This run uses the IHP SG13G2 PDK with a modified .lib file. The gates' delay, capacitance and power values were changed, so the results differ from those of the original IHP SG13G2. The other PDK files (.lef, .gds, wire RC) are unchanged.

`config.mk`:
```
export PLATFORM = ihp-sg13g2
export DESIGN_NAME = ili9341_init_seq
export DESIGN_NICKNAME = d
export VERILOG_FILES = /design/src/rtl/ili9341_init_seq.sv
export SDC_FILE = /design/constraint.sdc
export NUM_CORES = 1
export LEC_CHECK = 0
export BUFFER_PORTS_ARGS = -buffer_cell sg13g2_buf_2
export CAP_MARGIN = 40
export CORE_MARGIN = 17
export CORE_UTILIZATION = 55
export DETAILED_ROUTE_END_ITERATION = 7
export LIB_FILES = /design/modified/sg13g2_stdcell_typ_1p20V_25C.lib
export PLACE_DENSITY = 0.76
export SLEW_MARGIN = 0
export SYNTH_ARGS = -nofsm -noshare
export SYNTH_HDL_FRONTEND = slang
export SYNTH_SLANG_ARGS = --single-unit
```
`constraint.sdc`:
```
create_clock -name clk -period 2.3 [get_ports clk]
set_input_delay 0.23 -clock clk [delete_from_list [all_inputs] [get_ports clk]]
set_output_delay 0.23 -clock clk [all_outputs]
set_load 0.01 [all_outputs]
```
`src/rtl/ili9341_init_seq.sv`:
```
// ili9341_init_seq: power-up sequencer for an ILI9341 panel. It pulses the panel
// hardware reset, then walks the init-command ROM and streams each entry to the SPI
// byte transmitter, inserting the wake-up delay after SLPOUT (command 0x11).
// Latency: at least 3 cycles per byte (FETCH, LATCH, SEND); SEND holds the byte until spi_ready.
// Optional build macro INIT_SEQ_TIMEOUT_EN: adds a SEND-stall timeout and the ERR state.
// Ports:
//   clk, rst_n (sync, active low), start (pulse, accepted in IDLE/DONE/ERR)
//   rom_addr / rom_data      : command ROM, data valid one edge after address change
//   spi_valid/spi_dc/spi_data/spi_ready : byte handshake to the SPI transmitter
//   lcd_rst_n                : panel hardware reset, active low
//   busy / done / err        : sequencer status
module ili9341_init_seq #(
  parameter int ROM_AW          = 6,
  parameter int ROM_DEPTH       = 64,
  parameter int RST_LOW_CYC     = 10000,
  parameter int RST_WAIT_CYC    = 600000,
  parameter int SLPOUT_WAIT_CYC = 6000000,
  parameter int TIMEOUT_CYC     = 65535
) (
  input  logic              clk,
  input  logic              rst_n,
  input  logic              start,
  output logic [ROM_AW-1:0] rom_addr,
  input  logic [9:0]        rom_data,
  output logic              spi_valid,
  output logic              spi_dc,
  output logic [7:0]        spi_data,
  input  logic              spi_ready,
  output logic              lcd_rst_n,
  output logic              busy,
  output logic              done,
  output logic              err
);

  typedef enum logic [3:0] {
    S_IDLE, S_RST_LOW, S_RST_WAIT, S_FETCH, S_LATCH, S_SEND, S_DELAY,
`ifdef INIT_SEQ_TIMEOUT_EN
    S_DONE, S_ERR
`else
    S_DONE
`endif
  } state_t;

  // Terminal counts; a length of 0 behaves as 1 cycle.
  localparam logic [31:0] LOW_LAST  = (RST_LOW_CYC     > 1) ? 32'(RST_LOW_CYC - 1)     : 32'd0;
  localparam logic [31:0] WAIT_LAST = (RST_WAIT_CYC    > 1) ? 32'(RST_WAIT_CYC - 1)    : 32'd0;
  localparam logic [31:0] SLP_LAST  = (SLPOUT_WAIT_CYC > 1) ? 32'(SLPOUT_WAIT_CYC - 1) : 32'd0;
  localparam logic [31:0] TO_LAST   = (TIMEOUT_CYC     > 1) ? 32'(TIMEOUT_CYC - 1)     : 32'd0;
  localparam logic [ROM_AW-1:0] LAST_ADDR = ROM_AW'(ROM_DEPTH - 1);

  state_t      state, state_nx;
  logic [31:0] cnt;
  logic        last_entry;
  logic        is_slpout;
  logic        is_term;
  logic        unused_bits;

  assign last_entry = (rom_addr == LAST_ADDR);
  assign is_slpout  = !spi_dc && (spi_data == 8'h11);
  // Terminator is decoded straight from the ROM word while it is being latched.
  assign is_term    = !rom_data[8] && (rom_data[7:0] == 8'hFF);
  // Reserved ROM bit is ignored; TO_LAST is only consumed in the timeout build.
  assign unused_bits = ^{rom_data[9], TO_LAST};

  // State register
  always_ff @(posedge clk) begin
    if (!rst_n) state <= S_IDLE;
    else        state <= state_nx;
  end

  // Next-state logic
  always_comb begin
    state_nx = state;
    case (state)
      S_IDLE:     if (start) state_nx = S_RST_LOW;
      S_RST_LOW:  if (cnt == LOW_LAST) state_nx = S_RST_WAIT;
      S_RST_WAIT: if (cnt == WAIT_LAST) state_nx = S_FETCH;
      S_FETCH:    state_nx = S_LATCH;
      S_LATCH:    state_nx = is_term ? S_DONE : S_SEND;
      S_SEND: begin
        if (spi_ready) begin
          if (is_slpout)       state_nx = S_DELAY;
          else if (last_entry) state_nx = S_DONE;
          else                 state_nx = S_FETCH;
        end
`ifdef INIT_SEQ_TIMEOUT_EN
        // cnt restarts on SEND entry and SEND is only held while spi_ready is low,
        // so here cnt equals the number of stalled cycles already seen.
        else if (cnt == TO_LAST) begin
          state_nx = S_ERR;
        end
`endif
      end
      S_DELAY:    if (cnt == SLP_LAST) state_nx = last_entry ? S_DONE : S_FETCH;
      S_DONE:     if (start) state_nx = S_RST_LOW;
`ifdef INIT_SEQ_TIMEOUT_EN
      S_ERR:      if (start) state_nx = S_RST_LOW;
`endif
      default:    state_nx = S_IDLE;
    endcase
  end

  // Datapath: shared cycle counter, ROM address and latched byte
  always_ff @(posedge clk) begin
    if (!rst_n) begin
      cnt      <= 32'd0;
      rom_addr <= '0;
      spi_dc   <= 1'b0;
      spi_data <= 8'h00;
    end else begin
      // Counter restarts on every state change, so each state sees 0..N-1.
      cnt <= (state_nx != state) ? 32'd0 : cnt + 32'd1;
      if (state == S_LATCH) begin
        spi_dc   <= rom_data[8];
        spi_data <= rom_data[7:0];
      end
      if (state_nx == S_FETCH && state != S_FETCH) begin
        rom_addr <= (state == S_RST_WAIT) ? '0 : rom_addr + ROM_AW'(1);
      end
    end
  end

  // Output logic
  always_comb begin
    spi_valid = (state == S_SEND);
    lcd_rst_n = (state != S_RST_LOW);
    done      = (state == S_DONE);
`ifdef INIT_SEQ_TIMEOUT_EN
    err       = (state == S_ERR);
    busy      = !(state == S_IDLE || state == S_DONE || state == S_ERR);
`else
    err       = 1'b0;
    busy      = !(state == S_IDLE || state == S_DONE);
`endif
  end

endmodule

```
`ihp-sg13g2_excerpts/config.mk`:
```
# From ihp-sg13g2/config.mk (excerpt)
# The design's config.mk overrides what is set with ?=.
export DONT_USE_CELLS += \
sg13g2_lgcp_1 \
sg13g2_sighold \
sg13g2_slgcp_1 \
sg13g2_dfrbp_2
export IO_PLACER_V ?= Metal2
export IO_PLACER_H ?= Metal3
export CORE_MARGIN ?= 17.5
export PLACE_DENSITY ?= 0.65
export MIN_ROUTING_LAYER    ?= Metal2
export MAX_ROUTING_LAYER    ?= Metal5
```
`ihp-sg13g2_excerpts/tech.lef`:
```
# From ihp-sg13g2/lef/sg13g2_tech.lef (excerpt)
LAYER Metal1
  TYPE ROUTING ;
  DIRECTION HORIZONTAL ;
  PITCH 0.42 ;
  WIDTH 0.16 ;
END Metal1
LAYER Metal2
  TYPE ROUTING ;
  DIRECTION VERTICAL ;
  PITCH 0.48 ;
  WIDTH 0.20 ;
END Metal2
LAYER Metal3
  TYPE ROUTING ;
  DIRECTION HORIZONTAL ;
  PITCH 0.42 ;
  WIDTH 0.20 ;
END Metal3
LAYER Metal4
  TYPE ROUTING ;
  DIRECTION VERTICAL ;
  PITCH 0.48 ;
  WIDTH 0.20 ;
END Metal4
LAYER Metal5
  TYPE ROUTING ;
  DIRECTION HORIZONTAL ;
  PITCH 0.42 ;
  WIDTH 0.20 ;
END Metal5
# From ihp-sg13g2/lef/sg13g2_stdcell.lef (excerpt)
SITE CoreSite
  CLASS CORE ;
  SIZE 0.48 BY 3.78 ;
END CoreSite
```
`ihp-sg13g2_excerpts/setRC.tcl`:
```
# From ihp-sg13g2/setRC.tcl (excerpt)
# kohm/um and pF/um, for estimates until the routed wires are extracted.
set_layer_rc -layer Metal2 -resistance 2.53519E-03 -capacitance 1.69121E-04
set_layer_rc -layer Metal3 -resistance 1.54329E-03 -capacitance 1.82832E-04
set_layer_rc -layer Metal4 -resistance 6.31424E-04 -capacitance 1.66454E-04
set_layer_rc -layer Metal5 -resistance 6.84051E-04 -capacitance 8.57431E-05
set_wire_rc -signal -resistance 2.07259E-03 -capacitance 1.73072E-04
set_wire_rc -clock -resistance 2.48603E-03 -capacitance 1.44812E-04
```
`ihp-sg13g2_excerpts/modified/cells.lib`:
```
/* modified .lib: these are not the original PDK's values */
/* An excerpt, not the whole library; the values are the modified ones that the flow read. Cells:
   for some kinds of gate, the type with the most instances after synthesis (run 1). It also covers
   part of the worst setup path after synthesis (run 1). Some of that path's arcs have their delay
   table, with only the index points near the path's slews and loads. Where several tables fit an
   arc's edges, the slowest sets its delay; tables that set no delay on this path are left out.
   Further tables are examples, with their first few index points only. Everything else is left out.
   */
/* /design/modified/sg13g2_stdcell_typ_1p20V_25C.lib (modified) */
library (sg13g2_stdcell_typ_1p20V_25C) {
  delay_model : table_lookup;
  capacitive_load_unit (1,pf);
  leakage_power_unit : "1pW";
  time_unit : "1ns";
  voltage_unit : "1V";
  nom_voltage : 1.2;
  power_lut_template (POWER_7x7ds1) {
    variable_1 : input_transition_time;
    variable_2 : total_output_net_capacitance;
  }
  lu_table_template (TIMING_DELAY_7x7ds1) {
    variable_1 : input_net_transition;
    variable_2 : total_output_net_capacitance;
  }
  power_lut_template (passive_POWER_7x1ds1) {
    variable_1 : input_transition_time;
  }
  cell (sg13g2_a21oi_1) {
    area : 9.072;
    cell_leakage_power : 320.536;
    pin (Y) {
      direction : "output";
      function : "!((A1*A2)+B1)";
      max_capacitance : 0.3;
      timing () {
        related_pin : "A1";
        timing_sense : negative_unate;
        timing_type : combinational;
        cell_rise (TIMING_DELAY_7x7ds1) {
          index_1 ("0.0186, 0.0966");
          index_2 ("0.001, 0.0234");
          values ( \
            "0.0656743, 0.250184", \
            "0.101707, 0.295627" \
          );
        }
      }
    }
    pin (A1) {
      direction : "input";
      capacitance : 0.00250155;
    }
    pin (A2) {
      direction : "input";
      capacitance : 0.00253108;
    }
    pin (B1) {
      direction : "input";
      capacitance : 0.00238898;
    }
  }
  cell (sg13g2_and2_1) {
    area : 9.072;
    cell_leakage_power : 222.928;
    pin (X) {
      direction : "output";
      function : "(A*B)";
      max_capacitance : 0.3;
    }
    pin (A) {
      direction : "input";
      capacitance : 0.00264426;
    }
    pin (B) {
      direction : "input";
      capacitance : 0.00263756;
    }
  }
  cell (sg13g2_and3_2) {
    area : 12.7008;
    pin (X) {
      direction : "output";
      function : "(A*B*C)";
      max_capacitance : 0.6;
      timing () {
        related_pin : "C";
        timing_sense : positive_unate;
        timing_type : combinational;
        cell_rise (TIMING_DELAY_7x7ds1) {
          index_1 ("0.0966, 0.174, 0.3294");
          index_2 ("0.001, 0.0468");
          values ( \
            "0.137979, 0.217356", \
            "0.158345, 0.238828", \
            "0.190495, 0.274008" \
          );
        }
      }
    }
    pin (A) {
      direction : "input";
      capacitance : 0.00265664;
    }
    pin (B) {
      direction : "input";
      capacitance : 0.00262492;
    }
    pin (C) {
      direction : "input";
      capacitance : 0.00262895;
    }
  }
  cell (sg13g2_buf_2) {
    area : 9.072;
    cell_leakage_power : 252.348;
    pin (X) {
      direction : "output";
      function : "A";
      max_capacitance : 0.6;
    }
    pin (A) {
      direction : "input";
      capacitance : 0.00233114;
    }
  }
  cell (sg13g2_buf_4) {
    area : 14.5152;
    pin (X) {
      direction : "output";
      function : "A";
      max_capacitance : 1.2;
      timing () {
        related_pin : "A";
        timing_sense : positive_unate;
        timing_type : combinational;
        cell_fall (TIMING_DELAY_7x7ds1) {
          index_1 ("0.0186, 0.0966, 0.174");
          index_2 ("0.001, 0.0936");
          values ( \
            "0.0680646, 0.138044", \
            "0.108831, 0.17991", \
            "0.135732, 0.209085" \
          );
        }
      }
    }
    pin (A) {
      direction : "input";
      capacitance : 0.00329491;
    }
  }
  cell (sg13g2_dfrbpq_1) {
    area : 48.9888;
    cell_leakage_power : 668.776;
    pin (Q) {
      direction : "output";
      function : "IQ";
      max_capacitance : 0.3;
      timing () {
        related_pin : "CLK";
        timing_sense : non_unate;
        timing_type : rising_edge;
        cell_rise (TIMING_DELAY_7x7ds1) {
          index_1 ("0.0186, 0.0966");
          index_2 ("0.001, 0.0234, 0.039");
          values ( \
            "0.204769, 0.290238, 0.346982", \
            "0.253987, 0.34021, 0.397106" \
          );
        }
      }
    }
    pin (CLK) {
      direction : "input";
      capacitance : 0.00224344;
      internal_power () {
        rise_power (passive_POWER_7x1ds1) {
          index_1 ("0.0186, 0.0966");
          values ( \
            "0.0122619, 0.0118332" \
          );
        }
      }
    }
    pin (D) {
      direction : "input";
      capacitance : 0.00114989;
    }
    pin (RESET_B) {
      direction : "input";
      capacitance : 0.00412019;
    }
    ff (IQ,IQN) {
      clear : "RESET_B'";
      clocked_on : "CLK";
      next_state : "D";
    }
  }
  cell (sg13g2_inv_1) {
    area : 5.4432;
    cell_leakage_power : 90.7246;
    pin (Y) {
      direction : "output";
      function : "!(A)";
      max_capacitance : 0.3;
      timing () {
        related_pin : "A";
        timing_sense : negative_unate;
        timing_type : combinational;
        cell_rise (TIMING_DELAY_7x7ds1) {
          index_1 ("0.0186, 0.0966");
          index_2 ("0.001, 0.0234");
          values ( \
            "0.0335205, 0.138382", \
            "0.0649284, 0.207628" \
          );
        }
      }
    }
    pin (A) {
      direction : "input";
      capacitance : 0.00223661;
    }
  }
  cell (sg13g2_mux2_1) {
    area : 18.144;
    cell_leakage_power : 601.067;
    pin (X) {
      direction : "output";
      function : "(!S*A0)+(S*A1)";
      max_capacitance : 0.3;
      timing () {
        related_pin : "A0";
        timing_sense : positive_unate;
        timing_type : combinational;
        cell_rise (TIMING_DELAY_7x7ds1) {
          index_1 ("0.0186, 0.0966, 0.174");
          index_2 ("0.001, 0.0234, 0.039");
          values ( \
            "0.109645, 0.207655, 0.269261", \
            "0.158932, 0.257404, 0.319144", \
            "0.192472, 0.292183, 0.354121" \
          );
        }
      }
    }
    pin (A0) {
      direction : "input";
      capacitance : 0.00266933;
    }
    pin (A1) {
      direction : "input";
      capacitance : 0.00276923;
    }
    pin (S) {
      direction : "input";
      capacitance : 0.0048483;
    }
  }
  cell (sg13g2_nand2_1) {
    area : 7.2576;
    cell_leakage_power : 176.303;
    pin (Y) {
      direction : "output";
      function : "!(A*B)";
      max_capacitance : 0.3;
      internal_power () {
        related_pin : "B";
        rise_power (POWER_7x7ds1) {
          index_1 ("0.0186, 0.0966, 0.174");
          index_2 ("0.001, 0.0234, 0.039");
          values ( \
            "0.00170715, 0.00183627, 0.00181467", \
            "0.00157364, 0.00171714, 0.00172169", \
            "0.00167546, 0.00166317, 0.00169565" \
          );
        }
      }
    }
    pin (A) {
      direction : "input";
      capacitance : 0.00216445;
    }
    pin (B) {
      direction : "input";
      capacitance : 0.00223359;
    }
  }
  cell (sg13g2_nand4_1) {
    area : 10.8864;
    pin (Y) {
      direction : "output";
      function : "!(A*B*C*D)";
      max_capacitance : 0.3;
      timing () {
        related_pin : "B";
        timing_sense : negative_unate;
        timing_type : combinational;
        cell_fall (TIMING_DELAY_7x7ds1) {
          index_1 ("0.0186, 0.0966");
          index_2 ("0.001, 0.0234, 0.039");
          values ( \
            "0.0769211, 0.269134, 0.401255", \
            "0.104873, 0.303723, 0.436492" \
          );
        }
      }
    }
    pin (A) {
      direction : "input";
      capacitance : 0.00215327;
    }
    pin (B) {
      direction : "input";
      capacitance : 0.00225775;
    }
    pin (C) {
      direction : "input";
      capacitance : 0.0022718;
    }
    pin (D) {
      direction : "input";
      capacitance : 0.00224951;
    }
  }
  cell (sg13g2_nor2_1) {
    area : 7.2576;
    cell_leakage_power : 220.577;
    pin (Y) {
      direction : "output";
      function : "!(A+B)";
      max_capacitance : 0.3;
      internal_power () {
        related_pin : "B";
        rise_power (POWER_7x7ds1) {
          index_1 ("0.0186, 0.0966, 0.174");
          index_2 ("0.001, 0.0234, 0.039");
          values ( \
            "0.00257644, 0.00305833, 0.00306122", \
            "0.00248022, 0.00276618, 0.00280715", \
            "0.00265795, 0.00274067, 0.00276263" \
          );
        }
      }
    }
    pin (A) {
      direction : "input";
      capacitance : 0.00301027;
    }
    pin (B) {
      direction : "input";
      capacitance : 0.00288987;
    }
  }
  cell (sg13g2_nor2b_2) {
    area : 12.7008;
    pin (Y) {
      direction : "output";
      function : "!(A+!B_N)";
      max_capacitance : 0.6;
      timing () {
        related_pin : "B_N";
        timing_sense : positive_unate;
        timing_type : combinational;
        cell_rise (TIMING_DELAY_7x7ds1) {
          index_1 ("0.0186, 0.0966, 0.174");
          index_2 ("0.001, 0.0468");
          values ( \
            "0.114694, 0.312414", \
            "0.170213, 0.368105", \
            "0.207072, 0.406122" \
          );
        }
      }
    }
    pin (A) {
      direction : "input";
      capacitance : 0.00561493;
    }
    pin (B_N) {
      direction : "input";
      capacitance : 0.00265367;
    }
  }
  cell (sg13g2_o21ai_1) {
    area : 9.072;
    cell_leakage_power : 290.006;
    pin (Y) {
      direction : "output";
      function : "!((A1+A2)*B1)";
      max_capacitance : 0.3;
      timing () {
        related_pin : "A1";
        timing_sense : negative_unate;
        timing_type : combinational;
        cell_rise (TIMING_DELAY_7x7ds1) {
          index_1 ("0.0186, 0.0966");
          index_2 ("0.001, 0.0234");
          values ( \
            "0.106946, 0.357803", \
            "0.152557, 0.409651" \
          );
        }
      }
    }
    pin (A1) {
      direction : "input";
      capacitance : 0.00337155;
    }
    pin (A2) {
      direction : "input";
      capacitance : 0.0033406;
    }
    pin (B1) {
      direction : "input";
      capacitance : 0.00320963;
    }
  }
  cell (sg13g2_or4_1) {
    area : 14.5152;
    cell_leakage_power : 238.289;
    pin (X) {
      direction : "output";
      function : "(A+B+C+D)";
      max_capacitance : 0.3;
      timing () {
        related_pin : "A";
        timing_sense : positive_unate;
        timing_type : combinational;
        cell_rise (TIMING_DELAY_7x7ds1) {
          index_1 ("0.0186, 0.0966");
          index_2 ("0.001, 0.0234, 0.039");
          values ( \
            "0.0695765, 0.141307, 0.186817", \
            "0.113949, 0.185522, 0.231048" \
          );
        }
      }
    }
    pin (A) {
      direction : "input";
      capacitance : 0.00269136;
    }
    pin (B) {
      direction : "input";
      capacitance : 0.00259704;
    }
    pin (C) {
      direction : "input";
      capacitance : 0.00256297;
    }
    pin (D) {
      direction : "input";
      capacitance : 0.00247758;
    }
  }
  cell (sg13g2_tiehi) {
    area : 7.2576;
    cell_leakage_power : 80.7119;
    pin (L_HI) {
      direction : "output";
      function : "1";
    }
  }
  cell (sg13g2_xnor2_1) {
    area : 14.5152;
    cell_leakage_power : 329.156;
    pin (Y) {
      direction : "output";
      function : "!(A^B)";
      max_capacitance : 0.3;
      timing () {
        related_pin : "B";
        timing_sense : positive_unate;
        timing_type : combinational;
        when : "A";
        cell_rise (TIMING_DELAY_7x7ds1) {
          index_1 ("0.0186, 0.0966, 0.174");
          index_2 ("0.001, 0.0234");
          values ( \
            "0.108915, 0.215834", \
            "0.16053, 0.269859", \
            "0.194686, 0.305446" \
          );
        }
      }
    }
    pin (A) {
      direction : "input";
      capacitance : 0.00601532;
    }
    pin (B) {
      direction : "input";
      capacitance : 0.00544449;
    }
  }
}
```
Results with the modified .lib:
# Word-level counts from Yosys, hierarchy flattened
# Index checks and enable logic that the tools add are counted.
# W data, S select, Z words.
# classes
n_eq_ne	17
muxes	10
n_addsub	2
n_reduce_logical	10
n_bitwise	1
# ops
cell	count
$add A32 B1 Y32 const B	1
$eq A32 B14 Y1 const B	1
$eq A32 B20 Y1 const B	1
$eq A32 B23 Y1 const B	1
$pmux W4 S7	1
$mux W4	5
$eq A4 B3 Y1 const B	4
$eq A4 B2 Y1 const B	3
$eq A8 B5 Y1 const B	1
$eq A8 B8 Y1 const B	1
$add A6 B1 Y6 const B	1
$eq A6 B6 Y1 const B	1
$mux W3	2
$mux W6	1
$eq A4 B1 Y1 const B	1
$logic_not A4 Y1	1
$ne A4 B1 Y1 const B	1
$ne A4 B2 Y1 const B	1
$ne A4 B4 Y1	1
$reduce_or A2 Y1	2
$logic_and A1 B1 Y1	3
$logic_not A1 Y1	3
$mux W2	1
$logic_or A1 B1 Y1	1
$not A1 Y1	1
# totals
elab_cells	45
in_bits	14
out_inout_bits	20
regBits	51

# Logic depth before layout (Yosys ltp)
# Gate-level depths: netlist (run 1).
# logic_depth
word_depth	7
ltp_mapped	11
mapped_depth_nobuf	8

# Worst setup path after synthesis (run 1)
# No wires, ideal clock.
# synth_timing
path_type	register -> register
from	reg cnt[0]
to	reg cnt[24]
stages_incl_launch_ff	10
t_arrival_ns	1.858
slack_ns	0.278
setup_time_ns	0.164
period_less_slack_ns	2.022
required_time_ns	2.136
n_path_buf	1
cell_sequence	dfrbpq_1 > nand4_1 > buf_4 > nor4_2 > nand4_1 > nor3_2 > and3_2 > nor2b_2 > xnor2_1 > nor2_1
# synth_via
elab_chain_len	5
word_cells_on_any_way	10
classes_between	add/sub: 1; eq/ne: 4; mux: 4; reduce/logical: 1
# synth_rtl
item	line	text
start, declared	52	logic [31:0] cnt;
start signal, assigned	112	cnt <= (state_nx != state) ? 32'd0 : cnt + 32'd1;
$eq A32 B14 Y1, or another cell as far along	76	S_RST_LOW: if (cnt == LOW_LAST) state_nx = S_RST_WAIT;
$mux W4 (on tied branches)	76, 77, 94	
$pmux W4 S7	74	case (state)
$ne A4 B4 Y1	112	
$reduce_or A2 Y1 (no line)	--	
# Several ways; a longest one is shown, not always the timed one.
# A chain may end at the register's enable or synchronous reset.

# Worst setup path in the final report (run 1)
# layout_timing
from	reg cnt[30]
to	reg rom_addr[3]
# layout_via
elab_chain_len	5
word_cells_on_any_way	9
classes_between	eq/ne: 4; mux: 4; reduce/logical: 1
# layout_rtl
item	line	text
$eq A32 B14 Y1, or another cell as far along	76	
$mux W4 (on tied branches)	76, 77, 94	
$pmux W4 S7 *	74	
$eq A4 B2 Y1 *	117	if (state_nx == S_FETCH && state != S_FETCH) begin
$logic_and A1 B1 Y1 *	117	
end signal, assigned	118	rom_addr <= (state == S_RST_WAIT) ? '0 : rom_addr + ROM_AW'(1);
end, declared	23	output logic [ROM_AW-1:0] rom_addr,
# Every way passes the cells marked *; elsewhere a longest branch is shown, timed or not.

# The excerpt's cells in the synthesized netlist (run 1)
# synth_cell_usage
cell	count	area_um2
dfrbpq_1	50	2449.4
nor2_1	48	348.4
nand2_1	41	297.6
a21oi_1	21	190.5
xnor2_1	18	261.3
inv_1	15	81.6
nand4_1	12	130.6
and2_1	6	54.4
buf_2	5	45.4
or4_1	3	43.5
mux2_1	2	36.3
buf_4	1	14.5
and3_2	1	12.7
nor2b_2	1	12.7
o21ai_1	1	9.1
tiehi	1	7.3
types not in the excerpt (19)	80	916.3
all cells	306	4911.6

# Slew, load and delay along the worst setup path after synthesis (run 1)
# No wires, ideal clock.
# synth_launch
path_type	register -> register
launch_clock_arrival_ns	0.0000
# synth_arcs
cell	arc	edges	input_slew_ns	fanout	output_load_pF	cell_delay_ns
dfrbpq_1	CLK to Q	rise to rise	0.0000	5	0.0154	0.2480
nand4_1	B to Y	rise to fall	0.0951	1	0.0032	0.1234
buf_4	A to X	fall to fall	0.0884	5	0.0197	0.1189
nor4_2	A to Y	fall to rise	0.0351	5	0.0148	0.2913
nand4_1	D to Y	rise to fall	0.2772	4	0.0164	0.3013
nor3_2	C to Y	fall to rise	0.2419	3	0.0105	0.2095
and3_2	C to X	rise to rise	0.1922	4	0.0132	0.1836
nor2b_2	B_N to Y	rise to rise	0.0493	1	0.0055	0.1558
xnor2_1	B to Y	rise to rise	0.0828	1	0.0030	0.1609
nor2_1	B to Y	rise to fall	0.1042	1	0.0012	0.0655
# synth_path_end
t_arrival_ns	1.8582
required_time_ns	2.1358
slack_ns	0.2776

Results with the modified .lib:
==> impl_metrics.ini, run 1 <==
[layout]
stdcell_count = 426
nNetsFinal = 436
n_antenna_cell = 0
n_fill_cell = 399
postLayoutCellArea_um2 = 5970
drive_gt1_frac = 0.162
area_growth_pct = 21.5

[cts]
cts_tree = built
numCtsBuffers = 9
clock-sinks = 50
clock_latency_ps = 250
hold_buffers = 0
root_buffer = buf_4
clk_pin_slew_ps = 50
cts.path.max_buffers = 2
htree_num_levels = 3

[sta]
setup-tns-final_ps = 0
finalHoldViolations = 0
drv_fanout = 0
period_minus_slack_ps = 2110
max_freq_mhz = 474
worstMarginPinSlew_ps = 343
clock_skew_ps = 3.09
final_max_slew_viol_count = 0
layout_setup_ws_ps = 189
fin_crit_sh = 0.918
setup_violations = 0
relSlewSlack = 0.863

[floorplanning]
num_tap_cells = 0
die_area_um2 = 16500
pin_count = 34
rows = 24
start_util = 0.575
core_um2 = 8530
die_h_um = 129
dieWidth_um = 129

[power]
power.leakage_nw = 280
power_density_nw_per_um2 = 290
vdd_drop_max_uv = 1860
p_total_w = 0.00173

[run]
maxCapViolations = 0

[placement]
place_ws_ps = 42.6
dp.cells = 404
place.gp.congestion = 0.436
placed_area_um2 = 5680
hpwlAfterDp_um = 6020
portBuffers = 31

[status]
status = complete, no violations

[grt]
grt_pass1_wl_um = 12700
grt_antenna_before_repair = 0
grt_pass1_vias = 2277
grt_max_degree = 9
grt_overflow = 0
grt_usage = 0.0678

[route]
metal2_length_um = 4170
route.detailed.drc = 0
dr.pass1.iters = 4
dr_wl_metal3_um = 3290
viasPerCell = 5.34
vias = 2273
ant_nets = 0
routed_wl_um = 7720
routedWlPerCell_um = 18.1
dr_wl_metal4_um = 261
drt_iter0_markers = 148

[yosys]
synth.avg_cell_area_um2 = 16.1
yosys.area.top_type_share = 0.499
synth_area_um2 = 4910
synth-seq-cells = 50
netlist_instances = 306
synthTopCellsByArea = dfrbpq_1, nor2_1, nand2_1, xnor2_1, a21oi_1
yosysWarnings = 1
yosysTopAreaCell = dfrbpq_1
synth_ff_type = dfrbpq_1
synth-seq-area-share = 0.499
yosysUniqueCellTypes = 35

[setup_path]
worstPathArrival_ps = 2210
end_kind = flop
rrSetupSlack_ps = 190
required_ps = 2400
crit_end = rom_addr[3]
slowest_delay_ps = 260
reg2reg_from = cnt[30]
setup.worst_path.start = cnt[30]
path_depth = 11
worstSetupPathType = flop to flop
crit_chain = nor4_2 -> nand3b_1 -> buf_4 -> nor4_2 -> a21oi_2 -> or4_1 -> a221oi_1 -> buf_2 -> buf_1 -> a21o_1 -> nand2_1
r2r_end = rom_addr[3]
critical_path.max_fanout = 6
critPathSlowestCell = dfrbpq_2
cp.buffers_inverters = 3
crit_top_cell = nor4_2
reg2reg_depth = 11
crit_path_start_kind = flop
cp_top_family = simple AND/OR/NAND/NOR gates

[min_path]
min_path_type = input port to flop
## how the worst min path moves through the flow
| stage | cells past startpoint | startpoint | slack (ps) | to |
|---|---|---|---|---|
| 4_1_cts | 3 | rom_data[5] | 180 | spi_data[5] |
| 3_5_place_dp | 2 | spi_data[3] | 400 | spi_data[3] |
| 6_report | 3 | rom_data[5] | 190 | spi_data[5] |
| 2_1_floorplan | 1 | rst_n | 320 | rom_addr[0] |
| 5_1_grt | 3 | rom_data[5] | 160 | spi_data[5] |
| 3_3_place_gp | 2 | spi_data[4] | 380 | spi_data[4] |
## where the power goes
part           internal [W]  switching (W)
clock network      0.000197       0.000164
registers           0.00131     0.00000274
logic             0.0000245      0.0000341
## layout make-up
| cell class | instances | area [µm²] | area share |
|---|---|---|---|
| Sequential cell | 50 | 2450 | 0.411 |
| Tie cell | 51 | 370 | 0.0620 |
| Clock buffer | 15 | 185 | 0.0310 |
| Timing Repair Buffer | 67 | 582 | 0.0976 |
| Inverter | 15 | 81.6 | 0.0137 |
| Multi-Input combinational cell | 228 | 2300 | 0.385 |
## kinds of logic after synthesis
| kind of cell | Yosys count | synth area share |
|---|---|---|
| other | 2 | 0.00296 |
| muxes | 2 | 0.00739 |
| AOI/OAI and AO/OA | 28 | 0.0565 |
| DFF | 50 | 0.499 |
| and+or+nand+nor | 167 | 0.307 |
| buffers and inverters | 26 | 0.0362 |
| xor gates and xnor gates | 31 | 0.0916 |
## Yosys cell counts (5+ instances only)
| library cell | n |
|---|---|
| xor2_1 | 13 |
| inv_1 | 15 |
| dfrbpq_1 | 50 |
| a21o_1 | 5 |
| buf_1 | 5 |
| nand4_1 | 12 |
| nand2_1 | 41 |
| xnor2_1 | 18 |
| nor2_1 | 48 |
| nor4_1 | 7 |
| and2_1 | 6 |
| buf_2 | 5 |
| nand3_1 | 19 |
| a21oi_1 | 21 |
## stage by stage
stage,utilization,hold WS (ps)
6_report,0.699,192
5_1_grt,0.699,161
4_1_cts,0.689,178
3_5_place_dp,0.666,398
3_3_place_gp,0.666,383
2_1_floorplan,-,321
## worst register-to-register path, stage by stage, from the launching register on
cell      delay, ps
dfrbpq_2        260
nor4_2          200
nand3b_1        120
buf_4           110
nor4_2          260
a21oi_2         170
or4_1           230
a221oi_1        120
buf_2           170
buf_1           130
a21o_1          160
nand2_1          50
## timing repair
| action | 4_1_cts | 5_1_grt |
|---|---|---|
| endpoints found under the setup margin | 13 | 38 |
| setup buffers | 1 | 6 |
| gates resized for setup | 0 | 5 |
| pin swaps | 1 | 7 |
## state kept, by name, indices dropped and copies added (netlist names)
name      count
spi_data      8
state         3
rom_addr      6
cnt          32
spi_dc        1
## layout by cell type (no fill, tap or decap), drive strengths merged, types with 6 or more instances in the layout
| cell | instances |
|---|---|
| nand2 | 41 |
| xor2 | 13 |
| tiehi | 50 |
| dfrbpq | 50 |
| xnor2 | 18 |
| buf | 82 |
| and2 | 6 |
| nand3 | 19 |
| nor2 | 49 |
| a21oi | 21 |
| inv | 15 |
| nand4 | 12 |
| nor4 | 10 |
## layer usage
metal | part of all wire | track usage | up-vias
Metal1 | - | - | 1254
Metal2 | 0.54 | 0.174 | 983
Metal3 | 0.43 | 0.105 | 36
Metal4 | 0.034 | 0.000866 | 0
Metal5 | 0 | 0 | -
Note: power is estimated with default switching activity, not from simulation.
==> inputs of run 2 (changes only) <==
Settings changed: RECOVER_POWER set to 25.
Results with the modified .lib:
==> impl_metrics.ini, run 2 (synthesis results as in run 1) <==
[power]
vdd_drop_max_uv = 1880
sw_frac_of_total = 0.116
power_frac_comb = 0.034
p_switching_w = 0.000201
power.leakage_nw = 280
pwr-share-clk = 0.209
seqPwrFrac = 0.757
power_density_nw_per_um2 = 291
p_int_w = 0.00153

[sta]
relSlewSlack = 0.861
clock_skew_ps = 4.55
max_freq_mhz = 473
period_minus_slack_ps = 2110
finalHoldViolations = 0
worstMarginPinSlew_ps = 348
drv_fanout = 0
setup-tns-final_ps = 0
layout_setup_ws_ps = 188
setup_violations = 0
fin_crit_sh = 0.918
final_max_slew_viol_count = 0

[route]
drt_iter0_markers = 133
ant_nets = 0
route.detailed.drc = 0
routedWlPerCell_um = 18.1
routed_wl_um = 7730
viasPerCell = 5.37
dr.pass1.iters = 4
vias = 2286

[setup_path]
worstSetupPathType = flop to flop
setup.worst_path.start = cnt[30]
critPathSlowestCell = dfrbpq_2
worstPathArrival_ps = 2210
crit_path_start_kind = flop
required_ps = 2400
slowest_delay_ps = 260
reg2reg_from = cnt[30]
critical_path.max_fanout = 6
crit_chain = nor4_2 -> nand3b_1 -> buf_4 -> nor4_2 -> a21oi_2 -> or4_1 -> a221oi_1 -> buf_2 -> buf_1 -> a21o_1 -> nand2_1
end_kind = flop
crit_top_cell = nor4_2

[layout]
regArea_um2 = 2450
n_antenna_cell = 0
final_common_cell = tiehi
nNetsFinal = 436
largest_reg_flops = 32
postLayoutCellArea_um2 = 5940
drive_gt1_frac = 0.129
post-route-util = 0.696
reg.largest.list = cnt (32), spi_data (8), rom_addr (6)
area_growth_pct = 21.0
n_fill_cell = 409
multi_input_area_um2 = 2300
layout_common_cells = tiehi, dfrbpq_1, nor2_1
regMostFlops = cnt

[floorplanning]
num_tap_cells = 0
pin_count = 34
start_util = 0.575
die_h_um = 129
core_um2 = 8530
die_area_um2 = 16500
rows = 24
dieWidth_um = 129

[grt]
grt_pass1_vias = 2277
grt_max_degree = 9
grt_usage = 0.0678
busiest_layer = Metal2
metal3_usage = 0.105
grtUsagemetal4 = 0.000866
grt_overflow = 0
grt_antenna_before_repair = 0
grt_pass1_wl_um = 12700
metal2_usage = 0.174

[run]
maxCapViolations = 0

[placement]
placed_area_um2 = 5680
portBuffers = 31
place.gp.congestion = 0.436
place_ws_ps = 42.6
hpwlAfterDp_um = 6020

[cts]
cts_tree = built
clk_pin_slew_ps = 50
root_buffer = buf_4
cts.path.max_buffers = 2
htree_num_levels = 3
numCtsBuffers = 9
clock-sinks = 50
clock_latency_ps = 250

[min_path]
hold_start = rom_data[5]
min_path_type = input port to flop

[status]
status = complete, no violations
==> run 2: changes by cell type in the layout (fill, tap and decap cells not counted) <==
cell   before  now
buf_1      26   40
buf_2      43   29
==> run 2: through the flow <==
stage          total power (W)  hold WS (ps)  cells
6_report               0.00173           192    426
3_5_place_dp           0.00139           398    404
5_1_grt                0.00178           161    426
2_1_floorplan          0.00136           321    355
4_1_cts                0.00174           178    420
3_3_place_gp           0.00139           383    404
==> run 2: worst max-delay path: cells and delay by family, from the launching register on <==
kind	cells	cell delay, ps
buffers and inverters	3	410
DFF	1	260
AOI/OAI and AO/OA	3	450
and+or+nand+nor	5	860
==> run 2: routing by layer <==
layer | up-vias | routed length (µm)
Metal5 | - | 0
Metal4 | 0 | 251
Metal3 | 47 | 3300
Metal2 | 985 | 4180
Metal1 | 1254 | -
==> run 2: final timing paths <==
path                 endpoint  slack (ps)  depth (start not counted)
hold reg to reg   spi_data[3]         410                          2
setup reg to reg  rom_addr[3]         190                         11
setup / recovery  rom_addr[3]         190                         11
hold / removal    spi_data[5]         190                          3
==> run 2: what timing repair did <==
item	CTS	global route
gates resized for setup	0	5
setup buffers	1	6
hold buffers	0	0
setup endpoints to repair	13	38
pin swaps	1	7
==> run 2: cell type report <==
type                            count  area share
Inverter                           15      0.0137
Timing Repair Buffer               67      0.0937
Tie cell                           51      0.0623
Multi-Input combinational cell    228       0.387
Sequential cell                    50       0.413
Clock buffer                       15      0.0311
==> run 2: power by group through the flow <==
stage               Combinational (W)  Sequential, W  Clock (W)
floorplan                   0.0000349        0.00133          0
global placement            0.0000577        0.00133          0
detailed placement          0.0000577        0.00133          0
CTS                         0.0000578        0.00131   0.000377
global route                0.0000674        0.00131   0.000408
finish                      0.0000587        0.00131   0.000361
==> inputs of run 3 (changes only) <==
Settings changed: BUFFER_PORTS_ARGS -buffer_cell sg13g2_buf_2 to -buffer_cell sg13g2_buf_4, CORE_UTILIZATION 55 to 58, MAX_ROUTING_LAYER set to Metal4, PLACE_DENSITY 0.76 to 0.79.
Results with the modified .lib:
==> impl_metrics.ini, run 3 (synthesis results as in run 1) <==
[floorplanning]
pin_count = 34
dieWidth_um = 126
die_h_um = 126
core_um2 = 7970
die_area_um2 = 15900
num_tap_cells = 0
rows = 23
start_util = 0.616

[route]
metal2_length_um = 4550
ant_nets = 0
drt_iter0_markers = 128
dr_wl_metal3_um = 3490
viasPerCell = 5.50
routed_wl_um = 8300
dr.pass1.iters = 4
vias = 2325
route.detailed.drc = 0
dr_wl_metal4_um = 257
routedWlPerCell_um = 19.6

[sta]
clock_skew_ps = 6.83
setup_violations = 0
final_max_slew_viol_count = 0
setup-tns-final_ps = 0
whs_ps = 160
fin_crit_sh = 0.960
worstMarginPinSlew_ps = 307
max_freq_mhz = 453
finalHoldViolations = 0
rsz0062_at_grt = true
period_minus_slack_ps = 2210
drv_fanout = 0
relSlewSlack = 0.878

[placement]
placed_area_um2 = 5800
portBuffers = 31
place.gp.congestion = 0.548
hpwlAfterDp_um = 6290

[cts]
clk_pin_slew_ps = 50
root_buffer = buf_4
htree_num_levels = 3
clock_latency_ps = 250
clock-sinks = 50
cts_tree = built
cts.path.max_buffers = 2
numCtsBuffers = 9

[setup_path]
r2r_end = rom_addr[2]
worstPathArrival_ps = 2310
worstSetupPathType = flop to flop
crit_path_start_kind = flop
end_kind = flop
reg2reg_from = cnt[31]
rrSetupSlack_ps = 90
critical_path.max_fanout = 8
reg2reg_depth = 10
required_ps = 2400

[status]
status = complete, no violations

[layout]
largest_reg_flops = 32
nNetsFinal = 433
regMostFlops = cnt
n_antenna_cell = 0
n_fill_cell = 357
area_growth_pct = 24.6
regArea_um2 = 2450
multi_input_area_um2 = 2300
reg.largest.list = cnt (32), spi_data (8), rom_addr (6)
layout_common_cells = tiehi, nor2_1, dfrbpq_1
drive_gt1_frac = 0.137
final_common_cell = tiehi
postLayoutCellArea_um2 = 6120

[grt]
grt_pass1_vias = 2415
grt_usage = 0.105
grt_pass1_wl_um = 13700
grt_antenna_before_repair = 0
grt_max_degree = 9
grt_overflow = 0

[min_path]
min_path_type = input port to flop
holdPathStages = 2
hold_start = rst_n
hold_end = rom_addr[0]

[power]
vdd_drop_max_uv = 2550
p_total_w = 0.00175
power.leakage_nw = 219
power_density_nw_per_um2 = 286

[run]
maxCapViolations = 0
==> run 3: changes by cell type in the layout (fill, tap and decap cells not counted), sizes merged <==
cell         delta
dlygate4sd2    +12
buf            -15
==> run 3: how the worst max path moves through the flow <==
stage | startpoint | end | slack (ps) | cells past startpoint
5_1_grt | cnt[1] | cnt[23] | -10 | 10
3_3_place_gp | cnt[28] | cnt[10] | -6 | 9
3_5_place_dp | cnt[28] | cnt[8] | -110 | 9
2_1_floorplan | cnt[0] | cnt[24] | 280 | 9
4_1_cts | cnt[12] | cnt[24] | 10 | 10
6_report | cnt[31] | rom_addr[2] | 90 | 10
==> run 3: cell type report <==
| class | instances | share of cell area |
|---|---|---|
| sequential | 50 | 0.401 |
| multi-input combinational | 228 | 0.376 |
| timing repair buffer | 64 | 0.119 |
| tie | 51 | 0.0605 |
| clock buffer | 15 | 0.0302 |
| inverter | 15 | 0.0133 |
==> run 3: timing repair <==
item                                    in CTS  in global routing
resized for setup                            0                 10
hold endpoints to repair                     0                  0
hold buffers                                 0                  0
endpoints found under the setup margin      31                 37
setup buffers                                2                  7
pin swaps                                    1                 11
==> run 3: critical path: stages (launching register included) <==
cell and delay, ps:
dfrbpq_2 260, nor4_2 190, nand3b_1 150, buf_4 120, nor4_2 280, a21oi_2 180, or4_1 240, a221oi_1 130
buf_2 180, mux2_1 250, and4_1 80
==> run 3: layer usage <==
| metal | GRT usage | part of all wire | vias to the layer above |
|---|---|---|---|
| Metal5 | - | 0 | - |
| Metal4 | 0 | 0.031 | 0 |
| Metal3 | 0.116 | 0.42 | 51 |
| Metal2 | 0.195 | 0.55 | 1030 |
| Metal1 | - | - | 1244 |
==> run 3: through the flow <==
stage | instances | util | setup slack, ps
after floorplan | 355 | - | 278
after global placement | 399 | 0.728 | -5.66
after detailed placement | 399 | 0.728 | -107
after CTS | 416 | 0.755 | 12.7
after global routing | 423 | 0.768 | -11.1
final | 423 | 0.768 | 91.7
==> run 3: power by group <==
group	internal (W)	total, W	switching (W)
Combinational	0.0000312	0.0000674	0.0000362
Clock	0.000197	0.000373	0.000176
Sequential	0.00131	0.00131	0.00000278
Total	0.00153	0.00175	0.000215
